==> config.mk <==
export PLATFORM = ihp-sg13g2
export DESIGN_NAME = fc_layer
export DESIGN_NICKNAME = d
export VERILOG_FILES = /design/src/rtl/fc_layer_pkg.sv /design/src/rtl/fc_mac.sv /design/src/rtl/fc_layer.sv
export SDC_FILE = /design/constraint.sdc
export NUM_CORES = 2
export LEC_CHECK = 0
export ABC_AREA = 1
export BUFFER_PORTS_ARGS = -buffer_cell sg13g2_buf_2
export CAP_MARGIN = 20
export CORE_ASPECT_RATIO = 1.25
export CORE_MARGIN = 24
export CORE_UTILIZATION = 43
export DETAILED_ROUTE_END_ITERATION = 8
export PLACE_DENSITY_LB_ADDON = 0.3
export REMOVE_ABC_BUFFERS = 1
export SETUP_SLACK_MARGIN = 0.4
export SYNTH_ARGS = -nofsm -noshare
export SYNTH_HDL_FRONTEND = slang
export SYNTH_SLANG_ARGS = --single-unit
export TNS_END_PERCENT = 30
==> constraint.sdc <==
create_clock -name clk -period 6.1 [get_ports clk]
set_clock_uncertainty 0.05 [all_clocks]
set_input_delay 0.915 -clock clk [delete_from_list [all_inputs] [get_ports clk]]
set_output_delay 0.915 -clock clk [all_outputs]
set_load 0.02 [all_outputs]
==> src/rtl/fc_layer_pkg.sv <==
// Shared definitions for the fully-connected stage: FSM state encoding,
// default geometry and the DRAM layer base addresses used across the LeNet flow.
package fc_layer_pkg;

    typedef enum logic [2:0] {
        S_IDLE = 3'd0,
        S_RD_B = 3'd1,
        S_RD_X = 3'd2,
        S_RD_W = 3'd3,
        S_MAC  = 3'd4,
        S_WR   = 3'd5,
        S_DONE = 3'd6
    } state_t;

    localparam int FC_DATA_WIDTH = 32;
    localparam int FC_ADDR_WIDTH = 18;
    localparam int FC_FRAC_BITS  = 16;
    localparam int FC_N_IN       = 256;
    localparam int FC_N_OUT      = 10;

    localparam int LENET_FC_IN_BASE  = 0;
    localparam int LENET_FC_W_BASE   = 4096;
    localparam int LENET_FC_B_BASE   = 8192;
    localparam int LENET_FC_OUT_BASE = 12288;

endpackage

==> src/rtl/fc_mac.sv <==
// Saturating fixed-point multiply-accumulate for fc_layer.
// Build option FC_RELU_EN clamps negative results to zero.
module fc_mac
    import fc_layer_pkg::*;
#(
    parameter int DATA_WIDTH = FC_DATA_WIDTH,
    parameter int FRAC_BITS  = FC_FRAC_BITS
) (
    input  logic                         clk,
    input  logic                         srstn,
    input  logic                         clear,
    input  logic                         load_bias,
    input  logic                         accumulate,
    input  logic signed [DATA_WIDTH-1:0] bias,
    input  logic signed [DATA_WIDTH-1:0] x,
    input  logic signed [DATA_WIDTH-1:0] w,
    output logic        [DATA_WIDTH-1:0] result
);

    localparam int AW = 2 * DATA_WIDTH;

    logic signed [AW-1:0]         acc_r;
    logic signed [AW-1:0]         prod_s;
    logic signed [AW-1:0]         bias_s;
    logic signed [AW:0]           sum_s;
    logic signed [AW-1:0]         sum_sat_s;
    logic signed [AW-1:0]         shr_s;
    logic        [DATA_WIDTH-1:0] res_sat_s;

    // Product, bias alignment and saturating accumulate.
    always_comb begin
        prod_s = AW'(x) * AW'(w);
        bias_s = AW'(bias) <<< FRAC_BITS;
        sum_s  = (AW + 1)'(acc_r) + (AW + 1)'(prod_s);
        if (sum_s[AW] != sum_s[AW-1]) begin
            sum_sat_s = sum_s[AW] ? {1'b1, {(AW - 1){1'b0}}} : {1'b0, {(AW - 1){1'b1}}};
        end else begin
            sum_sat_s = sum_s[AW-1:0];
        end
    end

    // Accumulator register.
    always_ff @(posedge clk or posedge srstn) begin
        if (srstn) begin
            acc_r <= {AW{1'b0}};
        end else if (clear) begin
            acc_r <= {AW{1'b0}};
        end else if (load_bias) begin
            acc_r <= bias_s;
        end else if (accumulate) begin
            acc_r <= sum_sat_s;
        end else begin
            acc_r <= acc_r;
        end
    end

    // Drop the fraction, then clamp into the word range.
    always_comb begin
        shr_s = acc_r >>> FRAC_BITS;
        if ((&shr_s[AW-1:DATA_WIDTH-1]) || !(|shr_s[AW-1:DATA_WIDTH-1])) begin
            res_sat_s = shr_s[DATA_WIDTH-1:0];
        end else if (shr_s[AW-1]) begin
            res_sat_s = {1'b1, {(DATA_WIDTH - 1){1'b0}}};
        end else begin
            res_sat_s = {1'b0, {(DATA_WIDTH - 1){1'b1}}};
        end
`ifdef FC_RELU_EN
        result = res_sat_s[DATA_WIDTH-1] ? {DATA_WIDTH{1'b0}} : res_sat_s;
`else
        result = res_sat_s;
`endif
    end

endmodule

==> src/rtl/fc_layer.sv <==
// Fully-connected LeNet stage: streams bias, inputs and weights from DRAM and
// writes N_OUT fixed-point dot products back (FC_RELU_EN selects ReLU output in fc_mac).
module fc_layer
    import fc_layer_pkg::*;
#(
    parameter int DATA_WIDTH = FC_DATA_WIDTH,
    parameter int ADDR_WIDTH = FC_ADDR_WIDTH,
    parameter int FRAC_BITS  = FC_FRAC_BITS,
    parameter int N_IN       = FC_N_IN,
    parameter int N_OUT      = FC_N_OUT,
    parameter int IN_BASE    = LENET_FC_IN_BASE,
    parameter int W_BASE     = LENET_FC_W_BASE,
    parameter int B_BASE     = LENET_FC_B_BASE,
    parameter int OUT_BASE   = LENET_FC_OUT_BASE
) (
    input  logic                  clk,
    input  logic                  srstn,
    input  logic                  enable,
    input  logic                  dram_valid,
    input  logic [DATA_WIDTH-1:0] data_in,
    output logic [DATA_WIDTH-1:0] data_out,
    output logic [ADDR_WIDTH-1:0] addr_in,
    output logic [ADDR_WIDTH-1:0] addr_out,
    output logic                  dram_en_wr,
    output logic                  dram_en_rd,
    output logic                  done
);

    localparam logic [ADDR_WIDTH-1:0] IN_A   = ADDR_WIDTH'(IN_BASE);
    localparam logic [ADDR_WIDTH-1:0] W_A    = ADDR_WIDTH'(W_BASE);
    localparam logic [ADDR_WIDTH-1:0] B_A    = ADDR_WIDTH'(B_BASE);
    localparam logic [ADDR_WIDTH-1:0] OUT_A  = ADDR_WIDTH'(OUT_BASE);
    localparam logic [ADDR_WIDTH-1:0] LAST_I = ADDR_WIDTH'(N_IN - 1);
    localparam logic [ADDR_WIDTH-1:0] LAST_O = ADDR_WIDTH'(N_OUT - 1);

    state_t                  state_r, state_nx;
    logic [ADDR_WIDTH-1:0]   i_r, o_r, wptr_r;
    logic [DATA_WIDTH-1:0]   x_r, w_r, result_s;
    logic                    en_rd_r, en_wr_r, done_r;
    logic [DATA_WIDTH-1:0]   data_out_r;
    logic [ADDR_WIDTH-1:0]   addr_in_r, addr_out_r, rd_addr_s;
    logic issue_s, accept_s, abort_s, clear_s, load_bias_s, acc_en_s;
    logic wr_s, inc_i_s, inc_o_s, latch_x_s, latch_w_s;

    // State register.
    always_ff @(posedge clk or posedge srstn) begin
        if (srstn) begin
            state_r <= S_IDLE;
        end else begin
            state_r <= state_nx;
        end
    end

    // Next state and datapath controls; a read is issued only when none is pending.
    always_comb begin
        state_nx = state_r;
        issue_s = 1'b0; accept_s = 1'b0; abort_s = 1'b0; clear_s = 1'b0;
        load_bias_s = 1'b0; acc_en_s = 1'b0; wr_s = 1'b0; inc_i_s = 1'b0;
        inc_o_s = 1'b0; latch_x_s = 1'b0; latch_w_s = 1'b0;
        rd_addr_s = {ADDR_WIDTH{1'b0}};
        case (state_r)
            S_IDLE: begin
                clear_s = 1'b1;
                if (enable) state_nx = S_RD_B;
                else        state_nx = S_IDLE;
            end
            S_RD_B, S_RD_X, S_RD_W: begin
                if (state_r == S_RD_B)      rd_addr_s = B_A + o_r;
                else if (state_r == S_RD_X) rd_addr_s = IN_A + i_r;
                else                        rd_addr_s = wptr_r;
                if (!enable) begin
                    abort_s  = 1'b1;
                    state_nx = S_IDLE;
                end else if (!en_rd_r) begin
                    issue_s = 1'b1;
                end else if (dram_valid) begin
                    accept_s = 1'b1;
                    case (state_r)
                        S_RD_B:  begin load_bias_s = 1'b1; state_nx = S_RD_X; end
                        S_RD_X:  begin latch_x_s = 1'b1;   state_nx = S_RD_W; end
                        S_RD_W:  begin latch_w_s = 1'b1;   state_nx = S_MAC;  end
                        default: state_nx = S_IDLE;
                    endcase
                end else begin
                    state_nx = state_r;
                end
            end
            S_MAC: begin
                if (!enable) begin
                    abort_s  = 1'b1;
                    state_nx = S_IDLE;
                end else if (i_r == LAST_I) begin
                    acc_en_s = 1'b1;
                    state_nx = S_WR;
                end else begin
                    acc_en_s = 1'b1;
                    inc_i_s  = 1'b1;
                    state_nx = S_RD_X;
                end
            end
            S_WR: begin
                if (!enable) begin
                    abort_s  = 1'b1;
                    state_nx = S_IDLE;
                end else if (o_r == LAST_O) begin
                    wr_s     = 1'b1;
                    state_nx = S_DONE;
                end else begin
                    wr_s     = 1'b1;
                    inc_o_s  = 1'b1;
                    state_nx = S_RD_B;
                end
            end
            S_DONE: begin
                if (enable) state_nx = S_DONE;
                else        state_nx = S_IDLE;
            end
            default: state_nx = S_IDLE;
        endcase
    end

    // Loop counters, weight pointer and operand latches.
    always_ff @(posedge clk or posedge srstn) begin
        if (srstn) begin
            i_r <= {ADDR_WIDTH{1'b0}}; o_r <= {ADDR_WIDTH{1'b0}}; wptr_r <= {ADDR_WIDTH{1'b0}};
            x_r <= {DATA_WIDTH{1'b0}}; w_r <= {DATA_WIDTH{1'b0}};
        end else begin
            if (clear_s || load_bias_s) i_r <= {ADDR_WIDTH{1'b0}};
            else if (inc_i_s)           i_r <= i_r + 1'b1;
            else                        i_r <= i_r;
            if (clear_s)      o_r <= {ADDR_WIDTH{1'b0}};
            else if (inc_o_s) o_r <= o_r + 1'b1;
            else              o_r <= o_r;
            // Weights are contiguous across outputs, so the pointer never rewinds mid-layer.
            if (clear_s)       wptr_r <= W_A;
            else if (acc_en_s) wptr_r <= wptr_r + 1'b1;
            else               wptr_r <= wptr_r;
            x_r <= latch_x_s ? data_in : x_r;
            w_r <= latch_w_s ? data_in : w_r;
        end
    end

    // Registered DRAM port and done.
    always_ff @(posedge clk or posedge srstn) begin
        if (srstn) begin
            en_rd_r <= 1'b0; addr_in_r <= {ADDR_WIDTH{1'b0}};
            en_wr_r <= 1'b0; addr_out_r <= {ADDR_WIDTH{1'b0}};
            data_out_r <= {DATA_WIDTH{1'b0}}; done_r <= 1'b0;
        end else begin
            if (issue_s) begin
                en_rd_r <= 1'b1; addr_in_r <= rd_addr_s;
            end else if (accept_s || abort_s) begin
                en_rd_r <= 1'b0; addr_in_r <= {ADDR_WIDTH{1'b0}};
            end else begin
                en_rd_r <= en_rd_r; addr_in_r <= addr_in_r;
            end
            en_wr_r    <= wr_s;
            data_out_r <= wr_s ? result_s : {DATA_WIDTH{1'b0}};
            addr_out_r <= wr_s ? (OUT_A + o_r) : {ADDR_WIDTH{1'b0}};
            done_r     <= (state_nx == S_DONE);
        end
    end

    fc_mac #(
        .DATA_WIDTH (DATA_WIDTH),
        .FRAC_BITS  (FRAC_BITS)
    ) u_mac (
        .clk        (clk),
        .srstn      (srstn),
        .clear      (clear_s),
        .load_bias  (load_bias_s),
        .accumulate (acc_en_s),
        .bias       (data_in),
        .x          (x_r),
        .w          (w_r),
        .result     (result_s)
    );

    assign dram_en_rd = en_rd_r;
    assign addr_in    = addr_in_r;
    assign dram_en_wr = en_wr_r;
    assign addr_out   = addr_out_r;
    assign data_out   = data_out_r;
    assign done       = done_r;

endmodule

==> Word-level counts from Yosys, hierarchy flattened <==
Index checks and enable logic that the tools add are counted.
{ "op_classes": {"muxes": 67, "mul": 1, "eq_ne": 10, "reduce_logical": 14, "addsub": 6} }
{ "ops": {"columns": ["op", "n"], "rows": [
  ["$mux 64", 5],
  ["$mux 18", 12],
  ["$mux 32", 3],
  ["$add 64x64->65", 1],
  ["$mul 32x32->64", 1],
  ["$add 18x1->18 const B", 3],
  ["$mux 1", 37],
  ["$add 14x18->18 const A", 2],
  ["$mux 3", 8],
  ["$eq 18x4->1 const B", 1],
  ["$eq 18x8->1 const B", 1],
  ["$reduce_and 17->1", 1],
  ["$reduce_or 17->1", 1],
  ["$pmux 3 s5", 1],
  ["$eq 3x3->1 const B", 4],
  ["$pmux 3 s3", 1],
  ["$reduce_bool 2->1", 4],
  ["$eq 3x2->1 const B", 2],
  ["$reduce_or 5->1", 1],
  ["$eq 3x1->1 const B", 1],
  ["$logic_not 3->1", 1],
  ["$logic_or 1x1->1", 3],
  ["$reduce_bool 3->1", 1],
  ["$reduce_or 3->1", 1],
  ["2 further kinds", 2]
]} }
{ "totals": {"regBits": 256} }

==> Depth between registers and ports, before layout <==
{ "logic_depth": {"ltp_word": 8, "ltp_mapped": 84, "ltp_nobuf": 79} }

==> Hierarchy <==
From an unflattened synthesis, not the netlist that was laid out.
{ "unflattened": {"cells_unflattened": 9555, "hier_area_um2": 103968.1} }
{ "by_module_without_submodules": {"columns": ["mod", "area_per_inst_um2", "cells_each", "n_inst"], "rows": [
  ["fc_mac", 88994.0, 8661, 1],
  ["fc_layer", 14974.2, 894, 1]
]} }

==> Worst setup path after synthesis <==
OpenSTA, ideal clock, no wires.
{ "synth_timing": {"path_kind": "register to register", "startpoint": "register w_r[6]", "endpoint": "register u_mac.acc_r[52]", "arrival_ps": 5256, "t_required_ps": 5920, "n_path_buf": 10, "stages_incl_launch_ff": 75, "setup_slack_ps": 664, "setup_time_ps": 130, "synth_period_minus_slack_ps": 5436, "path_cell_list": "dfrbpq_1 -> buf_16 -> buf_16 -> nand2_2 -> xnor2_1 -> xnor2_1 -> xnor2_1 -> xnor2_1 -> xnor2_1 -> xnor2_1 -> nor2_2 -> nand3b_1 -> buf_4 -> nand3_1 -> buf_4 -> nand3_1 -> buf_4 -> nand3_1 -> [... 39 more ...] -> nand2_2 -> nand2_2 -> nand2_2 -> nand2_2 -> nand2_2 -> nand2_2 -> nand2_2 -> nand2_2 -> nand2_2 -> nand3_1 -> buf_4 -> nand3_1 -> buf_8 -> buf_16 -> nand2_2 -> nand2_2 -> nand2_2 -> a21oi_2"} }
{ "synth_between": {"elab_chain_cells": 7} }
{ "synth_lines": {"columns": ["element", "line", "text"], "rows": [
  ["start: declaration", "fc_layer.sv:38", "logic [DATA_WIDTH-1:0] x_r, w_r, result_s;"],
  ["start signal: assignment", "fc_layer.sv:126", "x_r <= {DATA_WIDTH{1'b0}}; w_r <= {DATA_WIDTH{1'b0}};"],
  ["start signal: assignment", "fc_layer.sv:139", "w_r <= latch_w_s ? data_in : w_r;"],
  ["$mul 32x32->64 *", "fc_mac.sv:32", "prod_s = AW'(x) * AW'(w);"],
  ["$add 64x64->65 *", "fc_mac.sv:34", "sum_s = (AW + 1)'(acc_r) + (AW + 1)'(prod_s);"],
  ["$mux 64 / $ne 1x1->1 (equally long branches)", "fc_mac.sv:36, fc_mac.sv:35", null],
  ["$mux 64 *", "fc_mac.sv:35", "if (sum_s[AW] != sum_s[AW-1]) begin"],
  ["$mux 64 *", "fc_mac.sv:50", "end else if (accumulate) begin"],
  ["$mux 64 *", "fc_mac.sv:48", "end else if (load_bias) begin"],
  ["$mux 64 *", "fc_mac.sv:46", "end else if (clear) begin"],
  ["end signal: assignment", "fc_mac.sv:47", "acc_r <= {AW{1'b0}};"],
  ["end signal: assignment", "fc_mac.sv:49", "acc_r <= bias_s;"],
  ["end signal: assignment", "fc_mac.sv:51", "acc_r <= sum_sat_s;"],
  ["end: declaration", "fc_mac.sv:22", "logic signed [AW-1:0] acc_r;"]
]} }
Mark *: on every way between the ends. The rest lies on a longest branch, timed or not. The select of a mux whose other input is x is not followed.
A chain may end at the register's enable or synchronous reset.

==> Worst setup path in the final report <==
{ "layout_timing": {"startpoint": "register w_r[6]", "endpoint": "register u_mac.acc_r[18]"} }
The elaborated chain is that of the path after synthesis.

==> reports/summary.md <==
STA classifies the critical path startpoint as a flop. The TritonCTS buffer count is 41, and the fraction of final layout cells sized beyond drive strength 1 is 7.76%. The largest single stage delay on the critical path is 0.19 ns. The most repeated cell in the gate-level netlist after synthesis is sg13g2_nand2_1.

The final weighted congestion in routability-driven placement was 0.531. The number of DRC markers in iteration 0 is 4,016. TritonCTS built the clock tree. The cell repeated most along the worst path was sg13g2_buf_1. The average vias per placed instance works out to 5.56. The logs give 65,700 for the vias after detailed routing and 1 for the count of synthesis-stage warnings from yosys.

In this run the horizontal extent of the chip is 490 um. In this run the worst path has a maximum fanout of 8. Once placement finished, the instance area stood at 118,000 sq um. After synthesis, the most frequently instantiated cells are 1,687 x sg13g2_nand2_1, 1,305 x sg13g2_xor2_1, 1,005 x sg13g2_xnor2_1, 935 x sg13g2_inv_1, 716 x sg13g2_a21oi_1.

Synthesis handed over a netlist of 9,520 instances. Global routing used 11.3% of the available tracks across all layers. Setup repair after global routing could not meet its margin everywhere.

Count of input and output buffers: 106. For the highest clock rate, the log shows 0.139 GHz. Signal routing reaches up to Metal5. Post-synthesis cell type count: 37. Entering global routing, the biggest net connects 9 pins. The maximum number of buffers from clock root to sink was 3. The startpoint identified for the worst hold timing path is wptr_r[1]. After detailed routing, the number of remaining DRC violations is 0. STA classifies the critical path endpoint as a flop.

The cell with the largest stage delay on the worst path is sg13g2_dfrbpq_2. At the pin with the least slew margin, the transition time is 0.509 ns. CTS built an H-tree with a depth of 3. The top-level port count was 107. The max-fanout violation count was 0. The biggest area contributor in the post-synthesis netlist is sg13g2_xor2_1. The clock latency of the later-clocked register in the worst-skew pair was 0.28 ns; the number of antenna violations at the first check in global routing was 2.

For this configuration, the core starts out at a cell density of 43.4%. Number of rows in the core area: 145. The run gives 105,000 sq um as the post-synthesis instance area.

Global routing finished with a remaining overflow of 0. In this run the critical register-to-register path is launched from w_r[6]. CTS placed an instance of sg13g2_buf_16 at the clock tree root.

In this run the static leakage power is 7920 nW. The vertical die dimension is 600 um, and the sequential element share of the synthesized area is 12.0%. The wire length of the first global-routing pass was 405 mm; the half-perimeter wire length of the detailed placement result was 227 mm. The final reports fail on negative setup slack. The final non-filler cell area came out at 124,000 sq um. Among all flip-flop cells after synthesis, the most frequent one is sg13g2_dfrbpq_1. For this design the ratio of total power to cell area is 148 nW/um^2.

The number of endpoints failing setup at the final stage is 64, and the mean routed wirelength per cell is 22.6 um. After layout, the worst path uses 118% of the clock period. The detailed router put a total of 136 mm of wire on Metal2.

Minimum clock period: 7.17 ns. Once detail routing completed, the nets flagged for antenna violations numbered 0. The post-CTS clock slew at the launch and capture registers of the worst setup and hold paths is 0.03 ns. In this run, post-CTS hold repair placed 0 buffers. The required time reported for the critical path endpoint came out at 6.19 ns. For this block, the routed nets add up to 268 mm of wire.

After detailed routing, the Metal4 layer carries 23.6 mm of wire. Final hold violation count: 0. For the worst setup path, the data arrival time is 7.27 ns. Sorting the synthesized cells by area gives the leading types as sg13g2_xor2_1 18%, sg13g2_xnor2_1 14%, sg13g2_dfrbpq_1 12%.

Headroom to the max-slew limit came out at 79.7%. The tools report the Metal3 wirelength from detailed routing as 108 mm. The highest ir drop seen on vdd is 40.2 mV, and the clock sink total is 256. The worst min-delay path class is flop to flop. The pre-antenna-repair detailed-routing pass consisted of 7 iterations. Across the run, the number of max-cap violations was 0. The run finished, with violations left. The floorplan step defined a core boundary enclosing 242,000 sq um.

Compared with the post-synthesis result, the final layout area differs by 17.8%. The tools report the final layout net count as 11,900. The via count of the first global-routing pass is 61,100. The floorplan step defined a die boundary enclosing 294,000 sq um. Final worst-path setup slack: -1.07 ns.

The critical path is of the flop to flop type. In this run the worst setup path begins at w_r[6]. The antenna cell count was 0. The well tap count was 0; the synthesis-stage register bit count was 256. The share of Yosys cell area claimed by the top area cell type came out at 18.1%. At the placement stage, the worst setup path has a slack of -0.254 ns. The average cell area after synthesis works out to 11.0 sq um.

The number of pins exceeding their max-slew limit in the final report is 0.
path summary, 6_finish.rpt:
| path | endpoint | slack, ns | cells after the start |
|---|---|---|---|
| min in group asynchronous | addr_out[7] | 1.10 | 2 |
| max | u_mac.acc_r[18] | -1.07 | 91 |
| min reg2reg | wptr_r[1] | 0.23 | 2 |
| max in group asynchronous | data_out[2] | 3.46 | 7 |
| max reg2reg | u_mac.acc_r[18] | -1.07 | 91 |
| min | wptr_r[1] | 0.23 | 2 |
through the flow:
| step | util, % | hold WS [ns] | total power [mW] | cells | TNS (ns) |
|---|---|---|---|---|---|
| after floorplan | - | 0.213 | 11.1 | 9020 | -158.74 |
| after global placement | 48.6 | 0.228 | 15.1 | 11400 | -6.23 |
| after detailed placement | 48.6 | 0.232 | 15.4 | 11400 | -13.54 |
| after CTS | 50.5 | 0.237 | 17.7 | 11700 | -3.10 |
| after global routing | 51.1 | 0.260 | 19.6 | 11800 | -77.16 |
| final | 51.1 | 0.234 | 18.3 | 11800 | -42.75 |
cell usage in the layout, fill, tap and decap left out, types with 54 or more instances in the layout:
cell type        netlist  routed
sg13g2_nor2_1        707     698
sg13g2_buf_2          47     273
sg13g2_a21oi_1       716     702
sg13g2_xnor2_1      1005    1005
sg13g2_buf_16         24      54
sg13g2_nand2b_1      280     280
sg13g2_a22oi_1        65      65
sg13g2_nor2b_1       211     207
sg13g2_xor2_1       1305    1305
sg13g2_buf_8          44      63
sg13g2_nor3_1         74      74
sg13g2_nand2_1      1687    1652
sg13g2_a21o_1        321     321
sg13g2_and2_1        328     327
sg13g2_buf_1         328    2367
sg13g2_o21ai_1       480     480
sg13g2_nand3_1       182     182
sg13g2_nand2_2       323     358
sg13g2_dfrbpq_1      256     241
sg13g2_inv_1         935     933
worst max-delay path, delay by kind of cell, from the launching register on:
kind	cells	cell delay [ns]
and+or+nand+nor	25	1.94
xor gates and xnor gates	3	0.40
DFF	1	0.19
buffers and inverters	61	4.34
AOI/OAI and AO/OA	2	0.10
logic make-up after synthesis:
group	Yosys count	share of synthesized area, %
and+or+nand+nor	3886	30.2
AOI/OAI and AO/OA	1620	15.4
DFF	256	12.0
buffers and inverters	1448	10.4
xor gates and xnor gates	2310	32.0
state kept, by name (all words and copies together), names as in the netlist:
| signal | flops |
|---|---|
| u_mac.acc_r | 64 |
| data_out | 32 |
| w_r | 32 |
| x_r | 32 |
| addr_in | 18 |
| addr_out | 18 |
| i_r | 18 |
| o_r | 18 |
| wptr_r | 18 |
| state_r | 3 |
| done | 1 |
| dram_en_rd | 1 |
| dram_en_wr | 1 |
final cells by class:
type | instances | area (sq um)
fill | 15000 | 118000
multi-input combinational | 7816 | 81700
timing repair buffer | 2754 | 22300
sequential | 256 | 12600
inverter | 948 | 5210
clock buffer | 41 | 1860
metal layers:
| layer | vias up | GRT usage, % |
|---|---|---|
| Metal5 | - | 0.00570 |
| Metal4 | 17 | 0.987 |
| Metal3 | 2615 | 16.9 |
| Metal2 | 28900 | 28.6 |
| Metal1 | 34200 | - |
power by group:
part	switching (mW)	internal, mW	total, mW
logic	7.62	6.29	13.9
registers	0.232	2.67	2.90
clock network	0.547	0.979	1.53
repair_timing:
item,in CTS,in global routing
pin swaps,82,119
setup buffers,280,120
resized for setup,90,122
setup endpoints to repair,64,64
No activity file was read; power rests on OpenSTA's default activity.
